$ cat src/rtl/tile_pkg.sv
// tile_pkg: shared FSM states, pipeline constants and sizing helpers for tile_fetch
package tile_pkg;

    typedef enum logic [2:0] {IDLE, WAIT_TILE, FETCH, DRAIN, DONE} state_e;

    localparam int DRAIN_CYCLES   = 2;
    localparam int DEF_DATA_WIDTH = 12;
    localparam int DEF_TILE_SIZE  = 4;

    function automatic int num_tiles(input int rows, input int cols, input int ts);
        return rows * cols / ts;
    endfunction

    // counter width for n distinct values, never below one bit
    function automatic int cw(input int n);
        return n > 1 ? $clog2(n) : 1;
    endfunction

endpackage

$ cat src/rtl/tile_addr_gen.sv
// tile_addr_gen: tile/block/element counters and source-address arithmetic for tile_fetch
//   clk, rst           clock, synchronous active-high reset
//   clear              zero every counter (start of a pass)
//   step               advance one element, carrying into block, major and tile counters
//   tile               current tile number
//   addr               source address of the current element
//   elem_last          current element is the last of its tile
//   tile_last_of_pass  current tile is the final tile of the pass
//   TILE_FETCH_TRANSPOSE_EN selects column-segment tiles in column-major order.
module tile_addr_gen
    import tile_pkg::*;
#(
    parameter int TILE_SIZE  = DEF_TILE_SIZE,
    parameter int MAT_ROWS   = 8,
    parameter int MAT_COLS   = 8,
    parameter int ADDR_WIDTH = 8,
    parameter int TW         = cw(num_tiles(MAT_ROWS, MAT_COLS, TILE_SIZE))
) (
    input  logic                  clk,
    input  logic                  rst,
    input  logic                  clear,
    input  logic                  step,
    output logic [TW-1:0]         tile,
    output logic [ADDR_WIDTH-1:0] addr,
    output logic                  elem_last,
    output logic                  tile_last_of_pass
);

    localparam int NT = num_tiles(MAT_ROWS, MAT_COLS, TILE_SIZE);
`ifdef TILE_FETCH_TRANSPOSE_EN
    localparam int MAJ_N = MAT_COLS;
    localparam int BLK_N = MAT_ROWS / TILE_SIZE;
`else
    localparam int MAJ_N = MAT_ROWS;
    localparam int BLK_N = MAT_COLS / TILE_SIZE;
`endif
    localparam int MW = cw(MAJ_N);
    localparam int BW = cw(BLK_N);
    localparam int EW = cw(TILE_SIZE);
    localparam logic [ADDR_WIDTH-1:0] COLS_A = ADDR_WIDTH'(MAT_COLS);
    localparam logic [ADDR_WIDTH-1:0] TS_A   = ADDR_WIDTH'(TILE_SIZE);

    if (MAT_COLS % TILE_SIZE != 0) begin : g_cols_err
        $error("tile_addr_gen: MAT_COLS must be a multiple of TILE_SIZE");
    end
`ifdef TILE_FETCH_TRANSPOSE_EN
    if (MAT_ROWS % TILE_SIZE != 0) begin : g_rows_err
        $error("tile_addr_gen: MAT_ROWS must be a multiple of TILE_SIZE");
    end
`endif
    if (2 ** ADDR_WIDTH < MAT_ROWS * MAT_COLS) begin : g_addr_err
        $error("tile_addr_gen: ADDR_WIDTH too small for the matrix");
    end

    logic [TW-1:0] tile_q, tile_d;
    logic [MW-1:0] maj_q, maj_d;
    logic [BW-1:0] blk_q, blk_d;
    logic [EW-1:0] elem_q, elem_d;
    logic          blk_last, maj_last;

    assign elem_last         = elem_q == EW'(TILE_SIZE - 1);
    assign blk_last          = blk_q == BW'(BLK_N - 1);
    assign maj_last          = maj_q == MW'(MAJ_N - 1);
    assign tile_last_of_pass = tile_q == TW'(NT - 1);
    assign tile              = tile_q;

    // major is the row (or column when transposed), block the segment within it
`ifdef TILE_FETCH_TRANSPOSE_EN
    assign addr = (ADDR_WIDTH'(blk_q) * TS_A + ADDR_WIDTH'(elem_q)) * COLS_A + ADDR_WIDTH'(maj_q);
`else
    assign addr = ADDR_WIDTH'(maj_q) * COLS_A + ADDR_WIDTH'(blk_q) * TS_A + ADDR_WIDTH'(elem_q);
`endif

    always_comb begin
        elem_d = elem_q;
        blk_d  = blk_q;
        maj_d  = maj_q;
        tile_d = tile_q;
        if (clear) begin
            elem_d = '0;
            blk_d  = '0;
            maj_d  = '0;
            tile_d = '0;
        end else if (step) begin
            elem_d = elem_last ? '0 : elem_q + 1'b1;
            blk_d  = !elem_last ? blk_q : blk_last ? '0 : blk_q + 1'b1;
            maj_d  = !(elem_last && blk_last) ? maj_q : maj_last ? '0 : maj_q + 1'b1;
            tile_d = !elem_last ? tile_q : tile_last_of_pass ? '0 : tile_q + 1'b1;
        end
    end

    always_ff @(posedge clk) begin
        if (rst) begin
            elem_q <= '0;
            blk_q  <= '0;
            maj_q  <= '0;
            tile_q <= '0;
        end else begin
            elem_q <= elem_d;
            blk_q  <= blk_d;
            maj_q  <= maj_d;
            tile_q <= tile_d;
        end
    end

endmodule

$ cat src/rtl/tile_fetch.sv
// tile_fetch: streams a row-major source matrix into a tile buffer one tile at a time
//   clk, rst    clock, synchronous active-high reset
//   start       begin a matrix pass (only honoured when idle)
//   tile_ready  consumer can take the next whole tile
//   mem_rd_en   source memory read enable
//   mem_addr    source memory address, held while not reading
//   mem_rdata   source read data, one cycle after mem_rd_en
//   wr_en       element strobe to the tile buffer (two cycles after the read)
//   data_out    element to the tile buffer
//   tile_last   marks the last write of each tile
//   tile_idx    tile being emitted, updated on entry to FETCH
//   busy        pass in progress
//   done        one-cycle pulse at the end of a pass
//   TILE_FETCH_TRANSPOSE_EN selects column-segment tiles (see tile_addr_gen).
module tile_fetch
    import tile_pkg::*;
#(
    parameter int  DATA_WIDTH = DEF_DATA_WIDTH,
    parameter int  TILE_SIZE  = DEF_TILE_SIZE,
    parameter int  MAT_ROWS   = 8,
    parameter int  MAT_COLS   = 8,
    parameter int  ADDR_WIDTH = 8,
    localparam int NUM_TILES  = num_tiles(MAT_ROWS, MAT_COLS, TILE_SIZE),
    localparam int TW         = cw(NUM_TILES)
) (
    input  logic                  clk,
    input  logic                  rst,
    input  logic                  start,
    input  logic                  tile_ready,
    output logic                  mem_rd_en,
    output logic [ADDR_WIDTH-1:0] mem_addr,
    input  logic [DATA_WIDTH-1:0] mem_rdata,
    output logic                  wr_en,
    output logic [DATA_WIDTH-1:0] data_out,
    output logic                  tile_last,
    output logic [TW-1:0]         tile_idx,
    output logic                  busy,
    output logic                  done
);

    localparam int DCW = cw(DRAIN_CYCLES);

    state_e                state_q, state_d;
    logic [DCW-1:0]        drain_q, drain_d;
    logic                  final_q, final_d;
    logic [TW-1:0]         tile_idx_q, tile_idx_d;
    logic [ADDR_WIDTH-1:0] mem_addr_q;
    logic                  rd_d1_q, rd_d1_d;
    logic                  last_d1_q, last_d1_d;
    logic                  wr_en_q, wr_en_d;
    logic                  tile_last_q, tile_last_d;
    logic [DATA_WIDTH-1:0] data_q, data_d;
    logic [TW-1:0]         gen_tile;
    logic [ADDR_WIDTH-1:0] gen_addr;
    logic                  step, clear, elem_last, pass_last;

    tile_addr_gen #(
        .TILE_SIZE  (TILE_SIZE),
        .MAT_ROWS   (MAT_ROWS),
        .MAT_COLS   (MAT_COLS),
        .ADDR_WIDTH (ADDR_WIDTH),
        .TW         (TW)
    ) u_addr_gen (
        .clk               (clk),
        .rst               (rst),
        .clear             (clear),
        .step              (step),
        .tile              (gen_tile),
        .addr              (gen_addr),
        .elem_last         (elem_last),
        .tile_last_of_pass (pass_last)
    );

    always_comb begin
        state_d    = state_q;
        drain_d    = drain_q;
        final_d    = final_q;
        tile_idx_d = tile_idx_q;
        step       = 1'b0;
        clear      = 1'b0;
        unique case (state_q)
            IDLE: begin
                clear   = start;
                state_d = start ? WAIT_TILE : IDLE;
            end
            WAIT_TILE: begin
                state_d    = tile_ready ? FETCH : WAIT_TILE;
                tile_idx_d = tile_ready ? gen_tile : tile_idx_q;
            end
            FETCH: begin
                step    = 1'b1;
                state_d = elem_last ? DRAIN : FETCH;
                drain_d = '0;
                // the counters wrap after the final element, so remember now whether this was the last tile
                final_d = elem_last ? pass_last : final_q;
            end
            DRAIN: begin
                drain_d = drain_q + 1'b1;
                state_d = drain_q != DCW'(DRAIN_CYCLES - 1) ? DRAIN : final_q ? DONE : WAIT_TILE;
            end
            DONE:    state_d = IDLE;
            default: state_d = IDLE;
        endcase
    end

    assign mem_rd_en = state_q == FETCH;
    assign mem_addr  = mem_rd_en ? gen_addr : mem_addr_q;

    // two-stage delay: stage one lines up with mem_rdata, stage two registers the write
    always_comb begin
        rd_d1_d     = mem_rd_en;
        last_d1_d   = mem_rd_en && elem_last;
        wr_en_d     = rd_d1_q;
        tile_last_d = last_d1_q;
        data_d      = rd_d1_q ? mem_rdata : data_q;
    end

    always_ff @(posedge clk) begin
        if (rst) begin
            state_q     <= IDLE;
            drain_q     <= '0;
            final_q     <= 1'b0;
            tile_idx_q  <= '0;
            mem_addr_q  <= '0;
            rd_d1_q     <= 1'b0;
            last_d1_q   <= 1'b0;
            wr_en_q     <= 1'b0;
            tile_last_q <= 1'b0;
            data_q      <= '0;
        end else begin
            state_q     <= state_d;
            drain_q     <= drain_d;
            final_q     <= final_d;
            tile_idx_q  <= tile_idx_d;
            mem_addr_q  <= mem_addr;
            rd_d1_q     <= rd_d1_d;
            last_d1_q   <= last_d1_d;
            wr_en_q     <= wr_en_d;
            tile_last_q <= tile_last_d;
            data_q      <= data_d;
        end
    end

    assign wr_en     = wr_en_q;
    assign data_out  = data_q;
    assign tile_last = tile_last_q;
    assign tile_idx  = tile_idx_q;
    assign busy      = state_q != IDLE;
    assign done      = state_q == DONE;

endmodule

$ cat config.mk
export PLATFORM = ihp-sg13g2
export DESIGN_NAME = tile_fetch
export DESIGN_NICKNAME = d
export VERILOG_FILES = /design/src/rtl/tile_pkg.sv /design/src/rtl/tile_addr_gen.sv /design/src/rtl/tile_fetch.sv
export SDC_FILE = /design/constraint.sdc
export NUM_CORES = 1
export LEC_CHECK = 0
export ABC_AREA = 1
export BUFFER_PORTS_ARGS = -buffer_cell sg13g2_buf_2
export CAP_MARGIN = 30
export CORE_MARGIN = 20
export CORE_UTILIZATION = 48
export DETAILED_ROUTE_END_ITERATION = 8
export GPL_TIMING_DRIVEN = 0
export PLACE_DENSITY = 0.77
export REMOVE_ABC_BUFFERS = 1
export SYNTH_ARGS = -nofsm -noshare
export SYNTH_HDL_FRONTEND = slang
export SYNTH_SLANG_ARGS = --single-unit
export TNS_END_PERCENT = 100
$ cat constraint.sdc
create_clock -name clk -period 0.8 [get_ports clk]
set_input_delay 0.08 -clock clk [delete_from_list [all_inputs] [get_ports clk]]
set_output_delay 0.08 -clock clk [all_outputs]
set_load 0.02 [all_outputs]
# Word level (Yosys, flattened, before mapping)
# Cells that the tools add are included.
[classes]
add_sub_neg = 7
n_eq_ne = 7
muxes = 14
reduce_logical = 10
[ops]
columns = ["cell", "n"]
rows = [
  ["case mux 3 bit (4 select lines)", 1],
  ["2-to-1 mux 3 bit", 3],
  ["adder 8 x 2 -> 8 bit", 1],
  ["2-to-1 mux 8 bit", 1],
  ["AND reduction 2 bit", 4],
  ["adder 6 x 3 -> 7 bit", 1],
  ["equality test 3 x 2 -> 1 bit (second input constant)", 2],
  ["equality test 3 bit (second input constant)", 2],
  ["2-to-1 mux 1 bit", 5],
  ["adder 4 x 1 -> 4 bit (second input constant)", 1],
  ["equality test 4 bit (second input constant)", 1],
  ["2-to-1 mux 2 bit", 2],
  ["2-to-1 mux 4 bit", 1],
  ["adder 3 x 1 -> 3 bit (second input constant)", 1],
  ["equality test 3 x 1 -> 1 bit (second input constant)", 1],
  ["logical NOT 3 bit", 1],
  ["nonzero test 3 bit", 1],
  ["adder 1 bit (second input constant)", 2],
  ["adder 2 x 1 -> 2 bit (second input constant)", 1],
  ["equality test 2 bit (second input constant)", 1],
  ["logical AND 1 bit", 2],
  ["case mux 1 bit (2 select lines)", 1],
  ["nonzero test 2 bit", 1],
  ["OR reduction 2 bit", 1],
]
[word_totals]
reg_bits = 43
out_inout_bits = 29
elab_cells = 52

# Longest topological paths before layout
# Gate-level depths: netlist of run 1.
[depth]
word_depth = 3
mapped_depth = 7
depth_no_buf = 7

# Modules after synthesis
# A second synthesis of run 1 with hierarchy kept.
[unflattened]
cells_unflattened = 222
area_unflattened_um2 = 3545.3
[by_module_without_submodules]
columns = ["module", "n_inst", "cells_per_inst", "area_each_um2", "seq_area_each_um2"]
rows = [
  ["tile_fetch", 1, 161, 2649.0, 1616.6],
  ["tile_addr_gen", 1, 61, 896.3, 489.9],
]

# Least setup slack after synthesis of run 1
# OpenSTA, ideal clock, no wires.
[synth_path]
path_type = "reg-to-reg"
from = "register state_q[2]"
to = "register u_addr_gen.tile_q[1], in the netlist u_addr_gen.tile[1]"
setup_time_ns = 0.121
arrival_ns = 0.811
slack_ns = -0.132
path_stages_with_launch = 7
cell_sequence = "dfrbpq_1 > inv_1 > nand3_1 > nor2b_1 > nor2_1 > inv_1 > nor3_1"
[synth_via]
elab_chain_cells = 3
word_cells_on_any_way = 6
cone_classes = "eq/ne (1); mux (2); reduce/logical (3)"
[synth_lines]
columns = ["item", "line_no", "source"]
rows = [
  ["start, declared", "tile_fetch.sv:43", "state_e state_q, state_d;"],
  ["start signal, assigned", "tile_fetch.sv:131", "state_q <= state_d;"],
  ["equality test 3 x 2 -> 1 bit / logical NOT 3 bit (equally long branches)", "tile_fetch.sv:81", "unique case (state_q)"],
  ["2-to-1 mux 1 bit", "tile_fetch.sv:81", ""],
  ["AND reduction 2 bit (no source line) / OR reduction 2 bit (equally long branches)", "-", ""],
  ["end signal, assigned", "tile_addr_gen.sv:102", "tile_q <= tile_d;"],
  ["end, declared", "tile_addr_gen.sv:55", "logic [TW-1:0] tile_q, tile_d;"],
]
# Parallel ways exist; a longest one is shown, timed or not.
# A chain may end at the register's enable or synchronous reset.

# Worst setup path in the final report of run 1
[layout_path]
from = "register state_q[0]"
to = "register u_addr_gen.maj_q[0]"
[layout_via]
elab_chain_cells = 3
word_cells_on_any_way = 6
cone_classes = "eq/ne (1); mux (2); reduce/logical (3)"
[layout_lines]
columns = ["item", "line_no", "source"]
rows = [
  ["equality test 3 x 2 -> 1 bit / logical NOT 3 bit (equally long branches)", "tile_fetch.sv:81", ""],
  ["2-to-1 mux 1 bit", "tile_fetch.sv:81", ""],
  ["AND reduction 2 bit (no source line) / OR reduction 2 bit (equally long branches)", "-", ""],
  ["end signal, assigned", "tile_addr_gen.sv:101", "maj_q <= maj_d;"],
  ["end, declared", "tile_addr_gen.sv:56", "logic [MW-1:0] maj_q, maj_d;"],
]
# Parallel ways exist; a longest one is shown, timed or not.

==> impl_metrics.json, run 1 <==
{
  "status": "finished with violations",
  "violations": "setup timing",
  "dieArea_um2": 15440,
  "metal3_wirelength_um": 2840,
  "yosysTopAreaCell": "dfrbpq_1",
  "grt_first_pass_wirelength_um": 10340,
  "finalWorstSetupSlack_ns": -0.3468,
  "synth_warnings": 1,
  "synth_area_leaders": "dfrbpq_1 (62%), a21oi_1 (6.4%), nor2_1 (5.5%), inv_1 (5.4%), o21ai_1 (4.8%)",
  "finalCritPeriodShare_pct": 143.4,
  "reg2reg_depth": 11,
  "clock_latency_ns": 0.23,
  "startpoint_type": "flip-flop",
  "antenna_found_initial": 0,
  "fmax_ghz": 0.8720,
  "io_buffers": 44,
  "dp_hpwl_um": 4791,
  "area_growth_pct": 50.03,
  "crit_end": "u_addr_gen.maj_q[0]$_SDFFE_PP0P_",
  "routed_wl_um": 7279,
  "n_antenna_cell": 0,
  "cp.arrival_ns": 1.26,
  "drive_above_1_share_pct": 33.52,
  "hp-class": "input pin to flip-flop",
  "cts_tree": "built",
  "synthCells": 208,
  "drt-initial-drc-count": 82,
  "wire_per_inst_um": 20.68,
  "fin_crit_ns": 1.147,
  "required_ns": 0.91,
  "tightestPinTransition_ns": 0.1958,
  "grt_max_degree": 9,
  "setup-violations-final": 38,
  "cts.sinks": 43,
  "syn_area_per_cell_um2": 16.39,
  "p_leak_uw": 0.1417,
  "reg2reg_slack_ns": -0.35,
  "slew-limit-headroom_pct": 92.19,
  "endpoint_kind": "flip-flop",
  "postLayoutCoreUtil_pct": 76.71,
  "grt_util_all_layers_pct": 5.977,
  "path_class": "flip-flop to flip-flop",
  "grt_pass1_vias": 1696,
  "gp_congestion": 0.5126,
  "place_area_um2": 4157,
  "rsz0062_at_grt": "yes",
  "ys_seq_area_share_pct": 61.79,
  "n_fill_cell": 259,
  "overflow": 0,
  "p_per_area_nw_per_um2": 879.9,
  "crit_chain": "nor2_2 > nand2_2 > buf_8 > buf_1 > buf_8 > nor2_2 > buf_8 > inv_8 > nor2_2 > nor2_2 > nor2_2",
  "ys_types": 18,
  "num_rows": 21,
  "critical_path.max_stage_delay_ns": 0.19,
  "io_pins": 45,
  "final_max_slew_viol_count": 0,
  "core_um2": 6668,
  "metal2_length_um": 4211,
  "dr_wl_metal4_um": 227,
  "cpMaxStageDelayCell": "dfrbpq_2",
  "ys_ff_latch": 43,
  "numCtsBuffers": 9,
  "nets": 365,
  "die_w_um": 124.3,
  "vias": 1743,
  "r2r-start": "state_q[0]$_SDFF_PP0_",
  "viasPerCell": 4.952,
  "path_clk_slew_ns": 0.05,
  "drv_fanout": 0,
  "stdcell_area_um2": 5115,
  "tap_cells": 0,
  "htree_levels": 3,
  "cp-startpoint": "state_q[0]$_SDFF_PP0_",
  "ant_nets": 0,
  "crit_top_cell": "nor2_2",
  "first_pass_iters": 4,
  "maxCapViolations": 0,
  "crit_fanout": 8,
  "ir_drop_mv": 9.616,
  "die_y_um": 124.3,
  "synth_area_um2": 3409,
  "tns_ns": -7.666,
  "root_buffer": "buf_4",
  "skew_ns": 0.006399,
  "reg2reg_to": "u_addr_gen.maj_q[0]$_SDFFE_PP0P_",
  "hold_viol": 0,
  "clk_path_buf_depth": 2,
  "start_util_pct": 51.13,
  "synth_top_area_share_pct": 61.79,
  "drc": 0
}
==> metrics by stage <==
stage                     hold slack (ns)  instances  power [uW]  setup WS [ns]
after global routing             0.001138        352        4650        -0.4272
final                             0.02351        352        4501        -0.3468
after global placement             0.2492        287        3367        -0.2713
after detailed placement           0.2517        301        3390        -0.4399
after floorplan                    0.1327        243        3240        -0.1319
after CTS                         0.01186        341        4432        -0.2804
==> registers in the layout, summed over array words and instances (netlist names) <==
register / count
data_out: 12
drain_q: 1
final_q: 1
last_d1_q: 1
mem_addr_q: 8
rd_d1_q: 1
state_q: 3
tile_idx: 4
tile_last: 1
u_addr_gen.blk_last: 1
u_addr_gen.elem_q: 2
u_addr_gen.maj_q: 3
u_addr_gen.tile: 4
wr_en: 1
==> layout make-up <==
cell class / instances / area (um^2) / share of cell area (%)
inverters: 35 / 232.2 / 4.541
repair buffers: 95 / 1138 / 22.24
flip-flops and latches: 43 / 2112 / 41.29
clock buffers: 9 / 130.6 / 2.554
clock inverters: 5 / 27.22 / 0.5321
tie cells: 43 / 312.1 / 6.101
multi-input cells: 122 / 1163 / 22.74
==> worst max-delay path: cells and delay by family, from the launching register on <==
| family | cells | cell delay [ns] |
|---|---|---|
| flops | 1 | 0.19 |
| simple gates | 6 | 0.42 |
| buf+inv | 5 | 0.41 |
==> placed cells by master (no fill, tap or decap), drive strengths merged <==
cell,Yosys,final
o21ai,18,18
nor2b,3,3
nor2,31,31
tiehi,1,43
xor2,1,1
buf,7,104
dfrbpq,43,43
nand3,5,5
a21oi,24,24
nand2,22,22
inv,35,40
and3,1,1
nor3,13,13
nand2b,4,4
==> timing repair <==
action                                  CTS  global route
gates resized for setup                  52            32
setup buffers                            44            19
hold buffers                              0             0
endpoints found under the setup margin   37            48
pin swaps                                 9            17
==> where the power goes <==
part | internal (uW) | switching [uW] | total (uW)
Clock | 432 | 496 | 928
Sequential | 3000 | 24.8 | 3020
Combinational | 274 | 276 | 550
==> Yosys cell counts <==
master and n:
nand3_1 5, nor2_2 5, nor3_1 13, buf_1 6, nor2b_1 3, nand2_1 21
buf_4 1, inv_1 34, nor2_1 26, dfrbpq_1 43, and3_1 1, nand2b_1 4
a21oi_1 24, inv_4 1, o21ai_1 18, nand2_2 1, xor2_1 1, tiehi 1
==> cells by family after synthesis <==
logic type	Yosys count	synth area share, %
flops	43	61.79
simple gates	79	18.95
xor+xnor	1	0.4258
buf+inv	42	7.451
other cells	1	0.2129
compound gates	42	11.18
==> metal layers <==
layer	track usage, %	vias to the layer above	part of all wire [%]
Metal3	8.979	38	39
Metal5	0	-	0
Metal2	15.79	772	58
Metal4	0	0	3.1
Metal1	-	933	-
==> how the worst min path moves through the flow <==
stage,slack [ns],from,cells after the start,endpoint
after floorplan,0.13,rst,1,drain_q$_SDFFE_PP0P_
final,0.02,mem_rdata[6],3,data_out[6]$_SDFFE_PP0P_
after detailed placement,0.25,mem_rdata[6],3,data_out[6]$_SDFFE_PP0P_
after global placement,0.25,last_d1_q$_SDFF_PP0_,1,tile_last$_SDFF_PP0_
after global routing,0.001,mem_rdata[6],3,data_out[6]$_SDFFE_PP0P_
after CTS,0.01,mem_rdata[6],3,data_out[6]$_SDFFE_PP0P_
Power figures use the tool's default switching activity.
==> inputs of run 2 (changes only) <==
HOLD_SLACK_MARGIN = 0.06   (was not set)
SKIP_CTS_REPAIR_TIMING = 1   (was not set)
==> run 2 against run 1 <==
The run still ends with setup timing unresolved. Clock-buffer cell count is the same. Register-to-register slack improved by 0.03 ns. Final cell count shrank 0.85%. Non-clock buffer count fell by 3. Global-route usage shrank 0.45 points. Wire length shrank 8.0%. Hold slack better by 0.073 ns. Setup slack better by 0.032 ns. Sequential share of layout area increased by 1.5 points. Largest cell class unchanged.
==> impl_metrics.json, run 2 (synthesis results as in run 1) <==
{
  "nets": 362,
  "skew_ns": 0.006108,
  "cp-startpoint": "state_q[0]$_SDFF_PP0_",
  "drt-initial-drc-count": 59,
  "htree_levels": 3,
  "rsz0062_at_grt": "yes",
  "area_growth_pct": 44.54,
  "startpoint_type": "flip-flop",
  "cpMaxStageDelayCell": "dfrbpq_2",
  "stdcell_area_um2": 4928,
  "n_antenna_cell": 0,
  "reg2reg_depth": 11,
  "p_per_area_nw_per_um2": 893.2,
  "crit_chain": "nor2_2 > nand2_2 > buf_8 > buf_1 > buf_4 > nor2_2 > buf_8 > buf_1 > nand2_2 > nand2_1 > a21oi_2",
  "viasPerCell": 4.699,
  "final_max_slew_viol_count": 0,
  "die_w_um": 124.3,
  "first_pass_iters": 4,
  "dp.cells": 301,
  "wire_per_inst_um": 19.19,
  "num_rows": 21,
  "hp-class": "input pin to flip-flop",
  "finalWorstSetupSlack_ns": -0.3145,
  "cp.arrival_ns": 1.23,
  "drc": 0,
  "layout_commonest_cell": "buf_2",
  "dp_hpwl_um": 4791,
  "die_y_um": 124.3,
  "drive_above_1_share_pct": 26.93,
  "core_um2": 6668,
  "ant_nets": 0,
  "place_area_um2": 4157,
  "tap_cells": 0,
  "violations": "setup timing",
  "ir_drop_mv": 9.380,
  "crit_fanout": 8,
  "reg2reg_to": "u_addr_gen.maj_q[2]$_SDFFE_PP0P_",
  "layout_common_cells": "buf_2 (47), tiehi (43), dfrbpq_1 (41)",
  "ff_latch_area_um2": 2110,
  "vias": 1640,
  "setup-violations-final": 35,
  "p_leak_uw": 0.1427,
  "r2r-start": "state_q[0]$_SDFF_PP0_",
  "reg2reg_slack_ns": -0.31,
  "grt_util_all_layers_pct": 5.526,
  "root_buffer": "buf_4",
  "tightestPinTransition_ns": 0.1935,
  "clock_latency_ns": 0.23,
  "clk_path_buf_depth": 2,
  "grt_first_pass_wirelength_um": 9496,
  "multi_input_area_um2": 1112,
  "io_pins": 45,
  "fmax_ghz": 0.8972,
  "power_uw": 4402,
  "slew-limit-headroom_pct": 92.28,
  "numCtsBuffers": 9,
  "antenna_found_initial": 0,
  "routed_wl_um": 6696,
  "crit_end": "u_addr_gen.maj_q[2]$_SDFFE_PP0P_",
  "cp_top_family": "buffers and inverters",
  "path_clk_slew_ns": 0.05,
  "gp_congestion": 0.5126,
  "worstPathBufferInverterCount": 5,
  "drv_fanout": 0,
  "cts_tree": "built",
  "status": "finished with violations",
  "start_util_pct": 51.13,
  "io_buffers": 44,
  "required_ns": 0.92,
  "cts.sinks": 43,
  "endpoint_kind": "flip-flop",
  "dieArea_um2": 15440,
  "maxCapViolations": 0,
  "largest_reg_flops": 12,
  "critical_path.max_stage_delay_ns": 0.20,
  "hold_viol": 0,
  "grt_max_degree": 9,
  "grt_pass1_vias": 1570,
  "cp_num_cells": 11,
  "overflow": 0,
  "final_cells": 349,
  "finalCritPeriodShare_pct": 139.3,
  "path_class": "flip-flop to flip-flop",
  "fin_crit_ns": 1.115,
  "n_fill_cell": 295
}
## run 2: worst min path at each step
stage / to / slack [ns] / cells after the start / start
3_3_place_gp: tile_last$_SDFF_PP0_ / 0.25 / 1 / last_d1_q$_SDFF_PP0_
2_1_floorplan: drain_q$_SDFFE_PP0P_ / 0.13 / 1 / rst
5_1_grt: state_q[0]$_SDFF_PP0_ / 0.1 / 4 / tile_ready
4_1_cts: data_out[6]$_SDFFE_PP0P_ / 0.01 / 3 / mem_rdata[6]
3_5_place_dp: data_out[6]$_SDFFE_PP0P_ / 0.25 / 3 / mem_rdata[6]
6_report: state_q[0]$_SDFF_PP0_ / 0.1 / 4 / tile_ready
## run 2: final cells by class
cell class              instances  share of cell area (%)
multi-input cells             122                   22.57
flip-flops and latches         43                   42.82
inverters                      35                   4.529
clock buffers                   9                   2.651
tie cells                      43                   6.333
clock inverters                 5                  0.5523
repair buffers                 92                   20.55
## run 2: power breakdown
group | switching (uW) | internal, uW
Sequential | 24.3 | 3000
Combinational | 248 | 218
Clock | 482 | 432
Total | 754 | 3650
## run 2: metal layers
metal / wire length, um / vias to the layer above / share of wire, % / track usage [%]
Metal5: 0 / - / 0 / 0
Metal3: 2619 / 15 / 39 / 8.499
Metal2: 4005 / 695 / 60 / 14.34
Metal1: - / 930 / - / -
Metal4: 71 / 0 / 1.1 / 0
## run 2: worst reg2reg max path, delay by kind of cell (launching register included)
kind	cells	stage delay, ns
flops	1	0.20
buf+inv	5	0.43
simple gates	5	0.32
compound gates	1	0.06
## run 2: through the flow
step | hold slack, ns | setup slack [ns] | utilization, % | setup TNS (ns)
after floorplan | 0.1327 | -0.1319 | - | -2.103
after global routing | 0.09975 | -0.3920 | 73.90 | -8.965
after global placement | 0.2492 | -0.2713 | 60.82 | -6.566
after CTS | 0.01186 | -0.7049 | 64.71 | -12.08
final | 0.09696 | -0.3145 | 73.90 | -6.344
after detailed placement | 0.2517 | -0.4399 | 62.34 | -11.11
==> inputs of run 3 (changes only) <==
RECOVER_POWER = 100   (was not set)
==> run 3 against run 2 <==
The flow still finishes with violations (setup timing). Die area is the same. Critical endpoint unchanged. Register-to-register slack is essentially flat. Sequential power is essentially flat. Hold slack is essentially flat. Sequential share of layout area grew 0.29 points. Wire length shrank 0.19%. Non-clock buffer count is the same.
==> impl_metrics.json, run 3 (synthesis results as in run 1) <==
{
  "status": "finished with violations",
  "violations": "setup timing",
  "final_cells": 349,
  "routed_wl_um": 6683,
  "htree_levels": 3,
  "die_w_um": 124.3,
  "dp.cells": 301,
  "clk_path_buf_depth": 2,
  "fmax_ghz": 0.8970,
  "dieArea_um2": 15440,
  "skew_ns": 0.006220,
  "metal2_length_um": 4008,
  "p_leak_uw": 0.1411,
  "gp_congestion": 0.5126,
  "power.share.clock_pct": 20.8,
  "p_per_area_nw_per_um2": 897.4,
  "r2r-start": "state_q[0]$_SDFF_PP0_",
  "drv_fanout": 0,
  "power_uw": 4393,
  "overflow": 0,
  "hp-class": "input pin to flip-flop",
  "antenna_found_initial": 0,
  "largest_reg_flops": 12,
  "ir_drop_mv": 9.379,
  "path_class": "flip-flop to flip-flop",
  "hold_path_depth": 4,
  "layout_commonest_cell": "tiehi",
  "required_ns": 0.92,
  "finalCritPeriodShare_pct": 139.3,
  "drive_above_1_share_pct": 21.78,
  "root_buffer": "buf_4",
  "num_rows": 21,
  "combPwrFrac_pct": 10.4,
  "cp.arrival_ns": 1.23,
  "io_pins": 45,
  "drc": 0,
  "grt_max_degree": 9,
  "hold_end": "state_q[0]$_SDFF_PP0_",
  "slew-limit-headroom_pct": 92.28,
  "endpoint_kind": "flip-flop",
  "fin_crit_ns": 1.115,
  "stdcell_area_um2": 4895,
  "grt_pass1_vias": 1570,
  "n_fill_cell": 310,
  "netSwitchingFraction_pct": 17.15,
  "finalWorstSetupSlack_ns": -0.3148,
  "area_growth_pct": 43.59,
  "viasPerCell": 4.665,
  "wire_per_inst_um": 19.15,
  "p_switching_uw": 753.5,
  "ant_nets": 0,
  "min-delay-start": "tile_ready",
  "dr_wl_metal4_um": 68,
  "rsz0062_at_grt": "yes",
  "nets": 362,
  "vias": 1628,
  "n_antenna_cell": 0,
  "numCtsBuffers": 9,
  "startpoint_type": "flip-flop",
  "io_buffers": 44,
  "cts.sinks": 43,
  "drt-initial-drc-count": 66,
  "path_clk_slew_ns": 0.05,
  "top_layer_used": "Metal4",
  "cts_tree": "built",
  "place_area_um2": 4157,
  "reg2reg_to": "u_addr_gen.maj_q[2]$_SDFFE_PP0P_",
  "core_um2": 6668,
  "metal3_wirelength_um": 2606,
  "first_pass_iters": 4,
  "setup-violations-final": 35,
  "final_max_slew_viol_count": 0,
  "layout_common_cells": "tiehi (43), buf_1 (42), dfrbpq_1 (41)",
  "reg2reg_depth": 11,
  "hold_viol": 0,
  "reg2reg_slack_ns": -0.31,
  "p_int_uw": 3639,
  "seq_power_share_pct": 68.8,
  "crit_fanout": 8,
  "maxCapViolations": 0,
  "dp_hpwl_um": 4791,
  "grt_util_all_layers_pct": 5.526,
  "tightestPinTransition_ns": 0.1935,
  "start_util_pct": 51.13,
  "clock_latency_ns": 0.23,
  "postLayoutCoreUtil_pct": 73.41,
  "die_y_um": 124.3,
  "tap_cells": 0,
  "grt_first_pass_wirelength_um": 9496
}
==> run 3: changes by cell type in the layout (fill, tap and decap cells not counted) <==
cell | previous run | this run
buf_1 | 24 | 42
buf_2 | 47 | 29
==> run 3: per-stage QoR <==
stage	TNS, ns	hold WS [ns]	worst slack [ns]
4_1_cts	-12.08	0.01186	-0.7049
5_1_grt	-8.965	0.09975	-0.3920
2_1_floorplan	-2.103	0.1327	-0.1319
3_5_place_dp	-11.11	0.2517	-0.4399
3_3_place_gp	-6.566	0.2492	-0.2713
6_report	-6.359	0.09688	-0.3148
==> run 3: final cells by class <==
cell class / instances / area, um^2 / area share (%)
flip-flops and latches: 43 / 2110 / 43.11
clock inverters: 5 / 27.22 / 0.5560
repair buffers: 92 / 979.8 / 20.01
tie cells: 43 / 312.1 / 6.375
clock buffers: 9 / 130.6 / 2.669
multi-input cells: 122 / 1112 / 22.72
inverters: 35 / 223.2 / 4.559
==> run 3: worst max path at each step <==
stage	from	to	slack, ns
4_1_cts	state_q[0]$_SDFF_PP0_	mem_addr[2]	-0.70
3_3_place_gp	state_q[0]$_SDFF_PP0_	mem_addr[4]	-0.27
5_1_grt	state_q[0]$_SDFF_PP0_	mem_addr[2]	-0.39
2_1_floorplan	state_q[2]$_SDFF_PP0_	u_addr_gen.tile[1]$_SDFFE_PP0P_	-0.13
6_report	state_q[0]$_SDFF_PP0_	u_addr_gen.maj_q[2]$_SDFFE_PP0P_	-0.31
3_5_place_dp	state_q[0]$_SDFF_PP0_	mem_addr[2]	-0.44
==> run 3: critical path, stage by stage (launching register included) <==
cell and delay (ns):
dfrbpq_2 0.20, nor2_2 0.07, nand2_2 0.07, buf_8 0.09, buf_1 0.07, buf_4 0.08
nor2_2 0.08, buf_8 0.11, buf_1 0.08, nand2_2 0.05, nand2_1 0.05, a21oi_2 0.06
==> run 3: routing by layer <==
layer,vias up,GRT usage (%)
Metal4,0,0
Metal1,930,-
Metal3,13,8.499
Metal5,-,0
Metal2,685,14.34
==> run 3: power by group through the flow <==
stage                     clock network [uW]  logic [uW]  registers, uW
final                                    914         458           3020
after global routing                    1030         502           3020
after CTS                                930         333           3020
after detailed placement                   0         332           3060
after global placement                     0         305           3060
after floorplan                            0         159           3080
